$ cat src/rtl/srt4_control.sv
// Slot-based sequencer for the radix-4 SRT divider datapath; every output is a flop.
// Optional divide-by-zero early exit is enabled by defining SRT4_DIV_ZERO_EN.
module srt4_control #(
  parameter int ITERS  = 4,
  parameter int NCNT_W = 3
) (
  input  logic       clk,
  input  logic       rst_b,
  input  logic       start,
  input  logic       b_msb,
  input  logic       b_zero,
  input  logic [2:0] p_est,
  input  logic       p_sign,
  output logic       c0,
  output logic       c1,
  output logic       c2,
  output logic       c3,
  output logic       c4,
  output logic       c5,
  output logic       c6,
  output logic       c7,
  output logic       c8,
  output logic       c9,
  output logic       c10,
  output logic       c11,
  output logic       c12,
  output logic       c13,
  output logic       c14,
  output logic       busy,
  output logic       done,
  output logic       err
);

  localparam int IW = (ITERS > 1) ? $clog2(ITERS) : 1;
  localparam logic [IW-1:0] LAST_ITER = IW'(ITERS - 1);

  typedef enum logic [4:0] {
    S_IDLE, S_INIT_P, S_INIT_G, S_NORM_P, S_NORM_G, S_SHIFT_P, S_SHIFT_G,
    S_ADD_P, S_ADD_G, S_CORR_P, S_CORR_G, S_CONV_P, S_CONV_G,
    S_DEN_P, S_DEN_G, S_ZERO_P, S_ZERO_G, S_DONE
  } state_t;

  typedef enum logic [2:0] {D_ZERO, D_P1, D_P2, D_M1, D_M2} digit_t;

  state_t            state_reg, state_next;
  digit_t            dig_reg, dig_next, est_digit;
  logic [14:0]       c_reg, c_next;
  logic              busy_reg, busy_next;
  logic              done_reg, done_next;
  logic              err_reg, err_next;
  logic [NCNT_W-1:0] n_reg, n_next;
  logic [IW-1:0]     iter_reg, iter_next;
  logic              enter_norm, enter_shift, enter_tail;
  logic              norm_more, add_sub, add_2b;

  function automatic digit_t decode_digit(input logic [2:0] e);
    case (e)
      3'b001:         return D_P1;
      3'b010, 3'b011: return D_P2;
      3'b110:         return D_M1;
      3'b100, 3'b101: return D_M2;
      default:        return D_ZERO;
    endcase
  endfunction

  assign est_digit = decode_digit(p_est);
  assign norm_more = !b_msb && (n_reg != {NCNT_W{1'b1}});
  // Adder levels for the ADD slot, derived from the digit stored at SHIFT.
  assign add_sub   = (dig_reg == D_P1) || (dig_reg == D_P2);
  assign add_2b    = (dig_reg == D_P2) || (dig_reg == D_M2);

`ifndef SRT4_DIV_ZERO_EN
  logic unused_b_zero;
  assign unused_b_zero = b_zero;
`endif

  always_ff @(posedge clk) begin
    if (!rst_b) begin
      state_reg <= S_IDLE;
      dig_reg   <= D_ZERO;
      c_reg     <= '0;
      busy_reg  <= 1'b0;
      done_reg  <= 1'b0;
      err_reg   <= 1'b0;
      n_reg     <= '0;
      iter_reg  <= '0;
    end else begin
      state_reg <= state_next;
      dig_reg   <= dig_next;
      c_reg     <= c_next;
      busy_reg  <= busy_next;
      done_reg  <= done_next;
      err_reg   <= err_next;
      n_reg     <= n_next;
      iter_reg  <= iter_next;
    end
  end

  always_comb begin
    state_next  = state_reg;
    dig_next    = dig_reg;
    c_next      = '0;
    busy_next   = busy_reg;
    done_next   = 1'b0;
    err_next    = err_reg;
    n_next      = n_reg;
    iter_next   = iter_reg;
    enter_norm  = 1'b0;
    enter_shift = 1'b0;
    enter_tail  = 1'b0;
    case (state_reg)
      S_IDLE: begin
        if (start) begin
          state_next = S_INIT_P;
          c_next[0]  = 1'b1;
          c_next[1]  = 1'b1;
          busy_next  = 1'b1;
          err_next   = 1'b0;
          n_next     = '0;
          iter_next  = '0;
          dig_next   = D_ZERO;
        end
      end
      S_INIT_P: state_next = S_INIT_G;
      S_INIT_G: begin
`ifdef SRT4_DIV_ZERO_EN
        if (b_zero) state_next = S_ZERO_P;
        else        enter_norm = 1'b1;
`else
        enter_norm = 1'b1;
`endif
      end
      S_NORM_P: state_next = S_NORM_G;
      S_NORM_G: enter_norm = 1'b1;
      S_SHIFT_P: begin
        state_next = S_SHIFT_G;
        c_next[9]  = add_sub;
        c_next[10] = add_2b;
      end
      S_SHIFT_G: begin
        state_next = S_ADD_P;
        c_next[8]  = (dig_reg != D_ZERO);
        c_next[9]  = add_sub;
        c_next[10] = add_2b;
      end
      S_ADD_P: state_next = S_ADD_G;
      S_ADD_G: begin
        if (iter_reg == LAST_ITER) begin
          state_next = S_CORR_P;
          c_next[8]  = p_sign;
          c_next[12] = p_sign;
        end else begin
          iter_next   = iter_reg + IW'(1);
          enter_shift = 1'b1;
        end
      end
      S_CORR_P: begin
        state_next = S_CORR_G;
        c_next[11] = 1'b1;
      end
      S_CORR_G: begin
        state_next = S_CONV_P;
        c_next[11] = 1'b1;
        c_next[13] = 1'b1;
      end
      S_CONV_P: state_next = S_CONV_G;
      S_CONV_G, S_DEN_G: enter_tail = 1'b1;
      S_DEN_P: state_next = S_DEN_G;
`ifdef SRT4_DIV_ZERO_EN
      S_ZERO_P: state_next = S_ZERO_G;
      S_ZERO_G: begin
        state_next = S_DONE;
        done_next  = 1'b1;
        err_next   = 1'b1;
      end
`endif
      S_DONE: begin
        state_next = S_IDLE;
        busy_next  = 1'b0;
      end
      default: state_next = S_IDLE;
    endcase

    // The final normalization decision doubles as the first SHIFT slot.
    if (enter_norm) begin
      if (norm_more) begin
        state_next = S_NORM_P;
        c_next[2]  = 1'b1;
        n_next     = n_reg + NCNT_W'(1);
      end else begin
        enter_shift = 1'b1;
      end
    end

    if (enter_shift) begin
      state_next = S_SHIFT_P;
      dig_next   = est_digit;
      c_next[3]  = 1'b1;
      c_next[4]  = (est_digit == D_P1);
      c_next[5]  = (est_digit == D_M1);
      c_next[6]  = (est_digit == D_M2);
      c_next[7]  = (est_digit == D_P2);
    end

    // n is consumed as the denormalization down-counter.
    if (enter_tail) begin
      if (n_reg != '0) begin
        state_next = S_DEN_P;
        c_next[14] = 1'b1;
        n_next     = n_reg - NCNT_W'(1);
      end else begin
        state_next = S_DONE;
        done_next  = 1'b1;
      end
    end
  end

  assign c0   = c_reg[0];
  assign c1   = c_reg[1];
  assign c2   = c_reg[2];
  assign c3   = c_reg[3];
  assign c4   = c_reg[4];
  assign c5   = c_reg[5];
  assign c6   = c_reg[6];
  assign c7   = c_reg[7];
  assign c8   = c_reg[8];
  assign c9   = c_reg[9];
  assign c10  = c_reg[10];
  assign c11  = c_reg[11];
  assign c12  = c_reg[12];
  assign c13  = c_reg[13];
  assign c14  = c_reg[14];
  assign busy = busy_reg;
  assign done = done_reg;
  assign err  = err_reg;

endmodule

$ cat config.mk
export PLATFORM = asap7
export DESIGN_NAME = srt4_control
export DESIGN_NICKNAME = d
export VERILOG_FILES = /design/src/rtl/srt4_control.sv
export SDC_FILE = /design/constraint.sdc
export NUM_CORES = 1
export LEC_CHECK = 0
export ABC_AREA = 1
export BUFFER_PORTS_ARGS = -buffer_cell BUFx2_ASAP7_75t_R
export CAP_MARGIN = 20
export CORE_UTILIZATION = 57
export CORNER = TC
export DETAILED_ROUTE_END_ITERATION = 10
export PLACE_DENSITY = 0.81
export SLEW_MARGIN = 20
export SYNTH_ARGS = -nofsm -noshare
export SYNTH_HDL_FRONTEND = slang
export SYNTH_SLANG_ARGS = --single-unit
$ cat constraint.sdc
# times in ps, capacitances in fF
create_clock -name clk -period 260 [get_ports clk]
set_clock_uncertainty 15 [all_clocks]
set_input_delay 13 -clock clk [delete_from_list [all_inputs] [get_ports clk]]
set_output_delay 13 -clock clk [all_outputs]
set_load 3 [all_outputs]
==> results by group, run 1 <==
STA
  • Period utilization: 96.35%
  • Final setup margin: 9.491 ps
  • Achievable Freq: 3.992 GHz
  • Post-route minimum period: 250.5 ps
  • RSZ-0062 raised after global routing: false
  • Rel. slew slack: 78.06%
  • Sum Neg Setup Slack: 0 ps
  • Fin Hold WS: 4.251 ps
  • Final Hold Viols: 0
  • Endpoints failing setup: 0
  • Final Max Slew Viols: 0
  • Worst Tran Pin Value: 70.20 ps

Detailed routing
  • DRC: 0
  • Routed wire per std cell: 1.290 um
  • DR pass1 iterations: 3
  • M2 wire length: 133 um
  • Highest metal used: M5
  • Initial DRC Count: 19
  • Via density: 5.525
  • WL M4: 31 um
  • Routed M3 length: 200 um
  • Post-DRT Antenna Nets: 0
  • Routed Wire Length: 383 um
  • Routed vias: 1641

Layout
  • Final net count: 260
  • FF+latch area: 8.471 sq um
  • Largest register FFs: 14
  • Multi-input gate area: 12.63 sq um
  • Inserted Diodes: 0
  • Share of cells above drive strength 1: 35.06%
  • Filler instances: 220
  • Area Growth Syn to Fin: 21.93%
  • Post-layout util: 73.12%

CTS
  • TritonCTS Buffers: 5
  • Worst-path clk slew: 29 ps
  • Clk sinks: 29
  • CTS root buf: BUFx2
  • H-tree levels: 2
  • Clock latency on the worst-skew pair: 50 ps
  • CTS tree: built
  • Clock buffer depth: 2
  • Post-CTS Setup Inserts: 0

Yosys
  • Main synth FF type: DFFHQNx1
  • Post-Syn Instances: 202
  • Netlist cell types: 28
  • Most frequent cells after synthesis: 34 x INVx1, 29 x DFFHQNx1, 27 x NOR2x1
  • Most common cell in the netlist: INVx1
  • Avg Cell Area, Syn: 0.1195 sq um
  • Mapped cell area: 24.13 sq um
  • Synthesized Nets: 211
  • Number of synthesized register bits: 29
  • Cell accounting for the most synthesized area: DFFHQNx1
  • Async SR Flop Fraction: 0%
  • Sequential area share after synthesis: 35.05%
  • Ranking of synthesized cells by area: DFFHQNx1 35%, NOR2x1 9.8%, NAND2x1 9.4%
  • Synth warn: 1
  • Post-synth top area share: 35.05%

Setup path
  • Critical Path RT: 282 ps
  • Slowest-stage cell, CP: DFFHQNx2
  • Cell chain of the critical path: INVx2 -> NOR2x1 -> NAND2x1 -> AOI21x1 -> NAND2x1 -> NAND3x1 -> AOI21x1
  • CP startpoint kind: flip-flop
  • Worst Path Max Fanout: 5
  • WS Path Type: reg2reg
  • CP top delay family: simple AND/OR/NAND/NOR gates
  • CP max stage delay: 79 ps
  • CP endpoint kind: flip-flop
  • CP Buf/Inv Count: 1
  • Arrival time worst endpoint: 273 ps

Global route
  • Grt total ovfl: 0
  • Tot GR Track Use: 7.372%
  • Maximum number of pins on one net before global-route repair: 17
  • First-pass GRT wire length: 648 um
  • Vias in the first global route: 1619

Place
  • IO buf count: 24
  • Placer Congestion: 0.4951
  • Dpl hpwl: 299.9 um
  • Pre-CTS setup slack: 7.874 ps

Min path
  • Hold Crit Class: in2reg

Die
  • Num rows: 23
  • Die width: 8.506 um
  • Die area: 72.35 sq um
  • Initial Util: 59.96%
  • Top-Level Pins: 27
  • Die H: 8.506 um
  • Core area: 40.24 sq um

Flow run
  • Max Cap Viol: 0

Pwr
  • Leakage: 28.76 nW
  • Max VDD drop: 4.832 mV
  • PwrDens: 12690 nW/um^2
  • Total power: 373.3 uW

Outcome
  • Status: finished clean
[area by class of cell]
cell class | instances | share of cell area [%]
clock buffers | 7 | 3.122
inverters | 39 | 6.343
multi-input cells | 124 | 42.91
flip-flops and latches | 29 | 28.79
well taps | 46 | 4.559
tie cells | 1 | 0.1487
repair buffers | 51 | 14.12
[power by group]
part	internal, mW	switching (mW)
logic	0.0449	0.0696
clock network	0.0646	0.0466
registers	0.143	0.00435
[worst register-to-register path, stage delays in order (launching register included)]
cell	delay (ps)
DFFHQNx2	79
INVx2	19
NOR2x1	18
NAND2x1	16
AOI21x1	24
NAND2x1	36
NAND3x1	17
AOI21x1	15
[per-stage QoR]
step / std cells / cell area [sq um]
final: 297 / 29.42
after global routing: 297 / 29.42
after CTS: 297 / 29.41
after detailed placement: 277 / 27.54
after global placement: 277 / 27.54
after floorplan: 202 / 24.13
[metal layers]
layer	GRT usage (%)	vias to the layer above
M6	0	0
M1	-	715
M5	2.875	0
M2	13.23	844
M7	0	-
M3	16.44	60
M4	3.216	22
[layout by cell type (no fill, tap or decap)]
master    Yosys  final
AND2x2        7      7
INVx5         1      1
OA211x2       3      3
BUFx4f        0      1
BUFx3         0     10
AO21x1        4      4
NOR2x2        3      3
BUFx6f        4      4
INVx4         1      1
DFFHQNx1     29     28
INVx3         1      1
INVx1        34     34
AO32x1        1      1
DFFHQNx2      0      1
INVx2         2      2
BUFx24        0      1
NAND2x1      26     26
AND5x1        1      1
TIELOx1       1      1
NAND2x2       3      3
NOR3x1        1      1
BUFx2         4     42
OAI21x1       5      5
OR2x6         1      1
AND3x1        8      8
NOR2x1       27     27
NAND3x1       6      6
OA21x2        6      6
OR3x1         8      8
XNOR2x2       1      1
AOI21x1      13     13
[cells by family after synthesis]
logic type	Yosys count	synth area share, %
and+or+nand+nor	91	37.04
buffers and inverters	48	12.45
AOI/OAI and AO/OA	32	14.62
DFF	29	35.05
xor gates and xnor gates	1	0.6647
other	1	0.1813
[worst paths after layout]
| check | start | to | slack [ps] | cells past startpoint |
|---|---|---|---|---|
| max reg2reg | state_reg[3]$_SDFF_PN0_ | dig_reg[1]$_SDFFE_PN0P_ | 9 | 7 |
| min | rst_b | done$_SDFF_PN0_ | 4 | 3 |
| min reg2reg | dig_reg[2]$_SDFFE_PN0P_ | c_reg[9]$_SDFF_PN0_ | 56 | 1 |
| max | state_reg[3]$_SDFF_PN0_ | dig_reg[1]$_SDFFE_PN0P_ | 9 | 7 |
[timing repair]
item,4_1_cts,5_1_grt
endpoints found under the setup margin,0,4
hold buffers,13,0
resized for setup,0,1
hold endpoints to repair,18,0
(Power assumes the default switching activity.)
==> run 2: changes to the inputs <==
--- a/config.mk
+++ b/config.mk
@@ -8,6 +8,7 @@
 export ABC_AREA = 1
 export BUFFER_PORTS_ARGS = -buffer_cell BUFx2_ASAP7_75t_R
 export CAP_MARGIN = 20
+export CORE_ASPECT_RATIO = 0.75
 export CORE_UTILIZATION = 57
 export CORNER = TC
 export DETAILED_ROUTE_END_ITERATION = 10
==> results by group, run 2 (synthesis gave the netlist of run 1 again) <==
Layout
  • Largest register FFs: 14 (unchanged)
  • Share of cells above drive strength 1: 35.20% (was 35.06%)
  • Inserted Diodes: 0 (unchanged)
  • Commonest non-fill, non-tap cell in the layout: BUFx2 (unchanged)
  • Area Growth Syn to Fin: 18.79% (was 21.93%)
  • Final net count: 258 (was 260)
  • Post-layout util: 71.23% (was 73.12%)
  • Filler instances: 207 (was 220)
  • Most frequent cells in the layout: 44 x BUFx2, 34 x INVx1, 27 x NOR2x1, 27 x DFFHQNx1, 26 x NAND2x1 (was 42 x BUFx2, 34 x INVx1, 28 x DFFHQNx1)

Detailed routing
  • WL M4: 44 um (was 31 um)
  • M2 wire length: 149 um (was 133 um)
  • DR pass1 iterations: 3 (unchanged)
  • Post-DRT Antenna Nets: 0 (unchanged)
  • Via density: 5.728 (was 5.525)
  • Initial DRC Count: 4 (was 19)
  • Routed wire per std cell: 1.334 um (was 1.290 um)
  • Routed vias: 1661 (was 1641)
  • Routed M3 length: 180 um (was 200 um)
  • Routed Wire Length: 387 um (was 383 um)
  • DRC: 0 (unchanged)

STA
  • Post-route minimum period: 250.8 ps (was 250.5 ps)
  • Final setup margin: 9.212 ps (was 9.491 ps)
  • Achievable Freq: 3.987 GHz (was 3.992 GHz)
  • Final Hold Viols: 0 (unchanged)
  • Worst Tran Pin Value: 63.64 ps (was 70.20 ps)
  • Rel. slew slack: 80.11% (was 78.06%)
  • Endpoints failing setup: 0 (unchanged)
  • Final Max Slew Viols: 0 (unchanged)
  • Sum Neg Setup Slack: 0 ps (unchanged)
  • RSZ-0062 raised after global routing: false (unchanged)
  • Period utilization: 96.46% (was 96.35%)

Pwr
  • Sw Share: 35.31% (was 32.29%)
  • Clock Power Share: 22.8% (was 29.8%)
  • Total power: 335.5 uW (was 373.3 uW)
  • PwrDens: 11700 nW/um^2 (was 12690 nW/um^2)
  • Leakage: 27.38 nW (was 28.76 nW)
  • Psw: 118.5 uW (was 120.5 uW)
  • Flop pwr share: 43.9% (was 39.5%)
  • Power share of the combinational group: 33.3% (was 30.7%)
  • Max VDD drop: 3.377 mV (was 4.832 mV)
  • Internal: 217.0 uW (was 252.8 uW)

Setup path
  • Terminus of the critical flop-to-flop path: dig_reg[2]$_SDFFE_PN0P_ (was dig_reg[1]$_SDFFE_PN0P_)
  • Crit. Startpoint: state_reg[3]$_SDFF_PN0_ (unchanged)
  • CP endpoint kind: flip-flop (unchanged)
  • Slack of the worst reg-to-reg path: 9 ps (about the same)
  • WS Path Type: reg2reg (unchanged)
  • Slowest-stage cell, CP: DFFHQNx2 (unchanged)
  • Arrival time worst endpoint: 273 ps (about the same)
  • Worst Path Max Fanout: 6 (was 5)
  • CP max stage delay: 80 ps (was 79 ps)
  • Critical Path RT: 282 ps (about the same)
  • Register-to-Register Path Depth: 7 (unchanged)
  • CP startpoint kind: flip-flop (unchanged)
  • Cell chain of the critical path: INVx2 -> NOR2x1 -> NAND2x1 -> AOI21x1 -> NAND2x1 -> NAND3x1 -> AOI21x1 (unchanged)
  • Reg2reg start: state_reg[3]$_SDFF_PN0_ (unchanged)

CTS
  • Clk sinks: 29 (unchanged)
  • H-tree levels: 2 (unchanged)
  • CTS root buf: BUFx2 (unchanged)
  • Clock buffer depth: 2 (unchanged)
  • TritonCTS Buffers: 5 (unchanged)
  • Worst-path clk slew: 27 ps (was 29 ps)
  • CTS tree: built (unchanged)
  • Clock latency on the worst-skew pair: 49 ps (was 50 ps)

Die
  • Top-Level Pins: 27 (unchanged)
  • Num rows: 20 (was 23)
  • Die area: 72.61 sq um (was 72.35 sq um)
  • Die H: 7.634 um (was 8.506 um)
  • Core area: 40.24 sq um (unchanged)
  • Die width: 9.512 um (was 8.506 um)
  • Initial Util: 59.96% (unchanged)

Place
  • Dpl hpwl: 301 um (was 299.9 um)
  • IO buf count: 24 (unchanged)
  • Pre-CTS setup slack: 4.146 ps (was 7.874 ps)
  • Placer Congestion: 0.5551 (was 0.4951)

Min path
  • Worst Hold Launch: rst_b (unchanged)
  • Hold Path Cell Cnt: 3 (unchanged)
  • Hold Crit Class: in2reg (unchanged)
  • WHS Endpoint: state_reg[4]$_SDFF_PN0_ (was done$_SDFF_PN0_)

Global route
  • Tot GR Track Use: 6.997% (was 7.372%)
  • Vias in the first global route: 1512 (was 1619)
  • First-pass GRT wire length: 638 um (was 648 um)
  • Maximum number of pins on one net before global-route repair: 17 (unchanged)
  • Grt total ovfl: 0 (unchanged)

Outcome
  • Status: finished clean (unchanged)

Flow run
  • Max Cap Viol: 0 (unchanged)
run 2: cell types whose count changed in the layout (fill, tap and decap cells not counted), sizes merged:
| cell | before | now |
|---|---|---|
| BUF | 58 | 56 |
| INV | 39 | 40 |
run 2: per-layer routing:
metal	vias to the layer above	share of wire, %	track usage (%)
M5	0	3.4	2.330
M7	-	0	0
M2	843	39	14.91
M1	712	-	-
M6	0	0	0
M3	88	47	14.06
M4	18	11	2.968
run 2: worst max path at each step:
| stage | endpoint | slack (ps) | cells past startpoint |
|---|---|---|---|
| after CTS | n_reg[2]$_SDFF_PN0_ | 5 | 7 |
| after global routing | dig_reg[2]$_SDFFE_PN0P_ | 0.05 | 7 |
| after floorplan | c_reg[4]$_SDFF_PN0_ | 16 | 6 |
| final | dig_reg[2]$_SDFFE_PN0P_ | 9 | 7 |
| after detailed placement | n_reg[2]$_SDFF_PN0_ | 4 | 7 |
| after global placement | n_reg[2]$_SDFF_PN0_ | 8 | 7 |
run 2: power by group through the flow:
stage / clock (mW) / combinational [mW] / sequential [mW]
6_report: 0.0765 / 0.112 / 0.147
5_1_grt: 0.0813 / 0.117 / 0.148
4_1_cts: 0.0776 / 0.111 / 0.147
3_5_place_dp: 0 / 0.108 / 0.153
3_3_place_gp: 0 / 0.107 / 0.153
2_1_floorplan: 0 / 0.0953 / 0.153
run 2: per-stage QoR:
step / hold WS, ps / area, sq um / instances
floorplan: 6.616 / 24.13 / 202
global route: 3.958 / 28.66 / 290
finish: 4.979 / 28.66 / 290
global placement: 34.33 / 26.99 / 268
detailed placement: 34.55 / 26.99 / 268
CTS: 3.036 / 28.64 / 290
run 2: final cells by class:
class                   instances  area (sq um)  area share [%]
repair buffers                 49         3.849           13.43
tie cells                       1       0.04374          0.1526
inverters                      39         1.866           6.511
flip-flops and latches         29         8.486           29.60
well taps                      40         1.166           4.069
multi-input cells             124         12.63           44.05
clock buffers                   7        0.5540           1.933
clock inverters                 1       0.07290          0.2543
run 2: worst max-delay path, delay by kind of cell, from the launching register on:
kind                   cells  cell delay, ps
DFF                        1              80
buffers and inverters      1              19
and+or+nand+nor            4              86
AOI/OAI and AO/OA          2              38
run 2: timing repair:
item | in CTS | in global routing
endpoints found under the hold margin | 18 | 0
setup buffers | 0 | 0
endpoints found under the setup margin | 0 | 9
hold buffers | 14 | 0
gates resized for setup | 0 | 2
==> run 3: changes to the inputs <==
==> constraint.sdc (replaced) <==
# times in ps, capacitances in fF
create_clock -name clk -period 273 [get_ports clk]
set_clock_uncertainty 15 [all_clocks]
set_input_delay 13.65 -clock clk [delete_from_list [all_inputs] [get_ports clk]]
set_output_delay 13.65 -clock clk [all_outputs]
set_load 3 [all_outputs]
==> results by group, run 3 (synthesis gave the netlist of run 1 again) <==
Detailed routing
  • Routed vias: 1678 (was 1661)
  • Routed Wire Length: 386 um (was 387 um)
  • Routed wire per std cell: 1.345 um (was 1.334 um)
  • WL M4: 48 um (was 44 um)
  • Via density: 5.847 (was 5.728)
  • Initial DRC Count: 14 (was 4)
  • DR pass1 iterations: 5 (was 3)
  • M2 wire length: 145 um (was 149 um)
  • DRC: 0 (unchanged)
  • Post-DRT Antenna Nets: 0 (unchanged)
  • Routed M3 length: 181 um (was 180 um)

Layout
  • Post-layout util: 70.80% (was 71.23%)
  • Share of cells above drive strength 1: 33.60% (was 35.20%)
  • Final Instance Area: 28.49 sq um (was 28.66 sq um)
  • Largest register FFs: 14 (unchanged)
  • Area Growth Syn to Fin: 18.07% (was 18.79%)
  • Inserted Diodes: 0 (unchanged)
  • Non-Filler Instances: 287 (was 290)
  • Most frequent cells in the layout: 41 x BUFx2, 34 x INVx1, 29 x DFFHQNx1 (was 44 x BUFx2, 34 x INVx1, 27 x NOR2x1, 27 x DFFHQNx1, 26 x NAND2x1)
  • Commonest non-fill, non-tap cell in the layout: BUFx2 (unchanged)
  • Filler instances: 232 (was 207)
  • Final net count: 256 (was 258)

STA
  • Period utilization: 92.86% (was 96.46%)
  • Sum Neg Setup Slack: 0 ps (unchanged)
  • Endpoints failing setup: 0 (unchanged)
  • Worst Tran Pin Value: 112.2 ps (was 63.64 ps)
  • Final Hold Viols: 1 (was 0)
  • Post-route minimum period: 253.5 ps (was 250.8 ps)
  • Achievable Freq: 3.945 GHz (was 3.987 GHz)
  • Fin Hold WS: -0.4051 ps (was 4.979 ps)
  • Rel. slew slack: 64.92% (was 80.11%)
  • Final Max Slew Viols: 0 (unchanged)
  • RSZ-0062 raised after global routing: false (unchanged)

CTS
  • Clock latency on the worst-skew pair: 49 ps (about the same)
  • Cts repair resizes: 0 (unchanged)
  • CTS tree: built (unchanged)
  • TritonCTS Buffers: 5 (unchanged)
  • H-tree levels: 2 (unchanged)
  • Clk sinks: 29 (unchanged)
  • Worst-path clk slew: 27 ps (about the same)
  • Clock buffer depth: 2 (unchanged)
  • CTS root buf: BUFx2 (unchanged)

Global route
  • Tot GR Track Use: 7.255% (was 6.997%)
  • Vias in the first global route: 1591 (was 1512)
  • Grt total ovfl: 0 (unchanged)
  • First-pass GRT wire length: 666 um (was 638 um)
  • Maximum number of pins on one net before global-route repair: 17 (unchanged)

Pwr
  • Psw: 111.7 uW (was 118.5 uW)
  • Leakage: 27.35 nW (was 27.38 nW)
  • Max VDD drop: 3.115 mV (was 3.377 mV)
  • Sw Share: 34.95% (was 35.31%)
  • Internal: 207.9 uW (was 217.0 uW)
  • Power share of the combinational group: 34.3% (was 33.3%)
  • Flop pwr share: 43.9% (about the same)
  • Clock Power Share: 21.8% (was 22.8%)
  • PwrDens: 11220 nW/um^2 (was 11700 nW/um^2)

Setup path
  • Worst Path Max Fanout: 5 (was 6)
  • WS Path Type: reg2reg (unchanged)
  • Critical Path RT: 303 ps (was 282 ps)
  • Register-to-Register Path Depth: 7 (unchanged)
  • CP startpoint kind: flip-flop (unchanged)
  • Arrival time worst endpoint: 284 ps (was 273 ps)
  • CP endpoint kind: flip-flop (unchanged)

Min path
  • Hold Crit Class: in2reg (unchanged)
  • Hold Path Cell Cnt: 6 (was 3)

Outcome
  • Status: finished with violations (was finished clean)
  • Failing checks: negative hold slack

Die
  • Core area: 40.24 sq um (unchanged)
  • Die width: 9.512 um (unchanged)
  • Num rows: 20 (unchanged)
  • Initial Util: 59.96% (unchanged)
  • Die H: 7.634 um (unchanged)
  • Top-Level Pins: 27 (unchanged)
  • Die area: 72.61 sq um (unchanged)

Place
  • Placed Instances: 269 (was 268)
  • Cell Area, Placed: 27.13 sq um (was 26.99 sq um)
  • Dpl hpwl: 305 um (was 301 um)
  • IO buf count: 24 (unchanged)
  • Placer Congestion: 0.5240 (was 0.5551)

Flow run
  • Max Cap Viol: 0 (unchanged)
-- run 3: cell types whose count changed in the layout (fill, tap and decap cells not counted) --
| cell | previous run | this run |
|---|---|---|
| BUFx2 | 44 | 41 |
| DFFHQNx1 | 27 | 29 |
| DFFHQNx2 | 2 | 0 |
| INVx3 | 2 | 1 |
| BUFx6f | 2 | 3 |
-- run 3: power by group through the flow --
stage                     clock [mW]  sequential, mW  combinational (mW)
final                         0.0697           0.140               0.110
after global routing          0.0734           0.141               0.115
after detailed placement           0           0.146               0.107
after floorplan                    0           0.146              0.0907
after global placement             0           0.146               0.106
after CTS                     0.0696           0.140               0.110
-- run 3: final timing paths --
| check | start | to | slack (ps) |
|---|---|---|---|
| worst max-delay path | state_reg[3]$_SDFF_PN0_ | c_reg[4]$_SDFF_PN0_ | 20 |
| worst min-delay path | b_msb | c_reg[2]$_SDFF_PN0_ | -0.4 |
| worst max register to register | state_reg[3]$_SDFF_PN0_ | c_reg[4]$_SDFF_PN0_ | 20 |
| worst min register to register | dig_reg[2]$_SDFFE_PN0P_ | c_reg[9]$_SDFF_PN0_ | 53 |
-- run 3: critical path, cell delays in order, from the launching register on --
cell,delay (ps)
DFFHQNx1,74
BUFx3,35
NAND2x1,16
NOR2x1,12
OAI21x1,23
OAI21x1,30
NAND2x2,29
NOR2x1,15
-- run 3: per-layer routing --
metal  up-vias  track usage (%)  part of all wire [%]
M5           0            2.449                   2.3
M2         855            16.12                    38
M3          99            14.01                    47
M7           -                0                     0
M6           0                0                     0
M1         707                -                     -
M4          17            3.025                    12
-- run 3: area by class of cell --
type	instances	area [sq um]	share of cell area, %
multi-input cells	124	12.63	44.32
repair buffers	47	3.776	13.25
inverters	39	1.866	6.551
tie cells	1	0.04374	0.1535
well taps	40	1.166	4.094
flip-flops and latches	29	8.456	29.68
clock buffers	7	0.5540	1.945
-- run 3: through the flow --
stage,total power [mW],setup slack [ps]
global placement,0.2520,21.06
finish,0.3196,19.50
floorplan,0.2367,29.15
detailed placement,0.2530,18.83
global route,0.3288,6.265
CTS,0.3197,19.68
-- run 3: repair_timing --
item / 4_1_cts / 5_1_grt
hold buffers: 11 / 0
setup endpoints to repair: 0 / 0
hold endpoints to repair: 17 / 0
setup buffers: 0 / 0
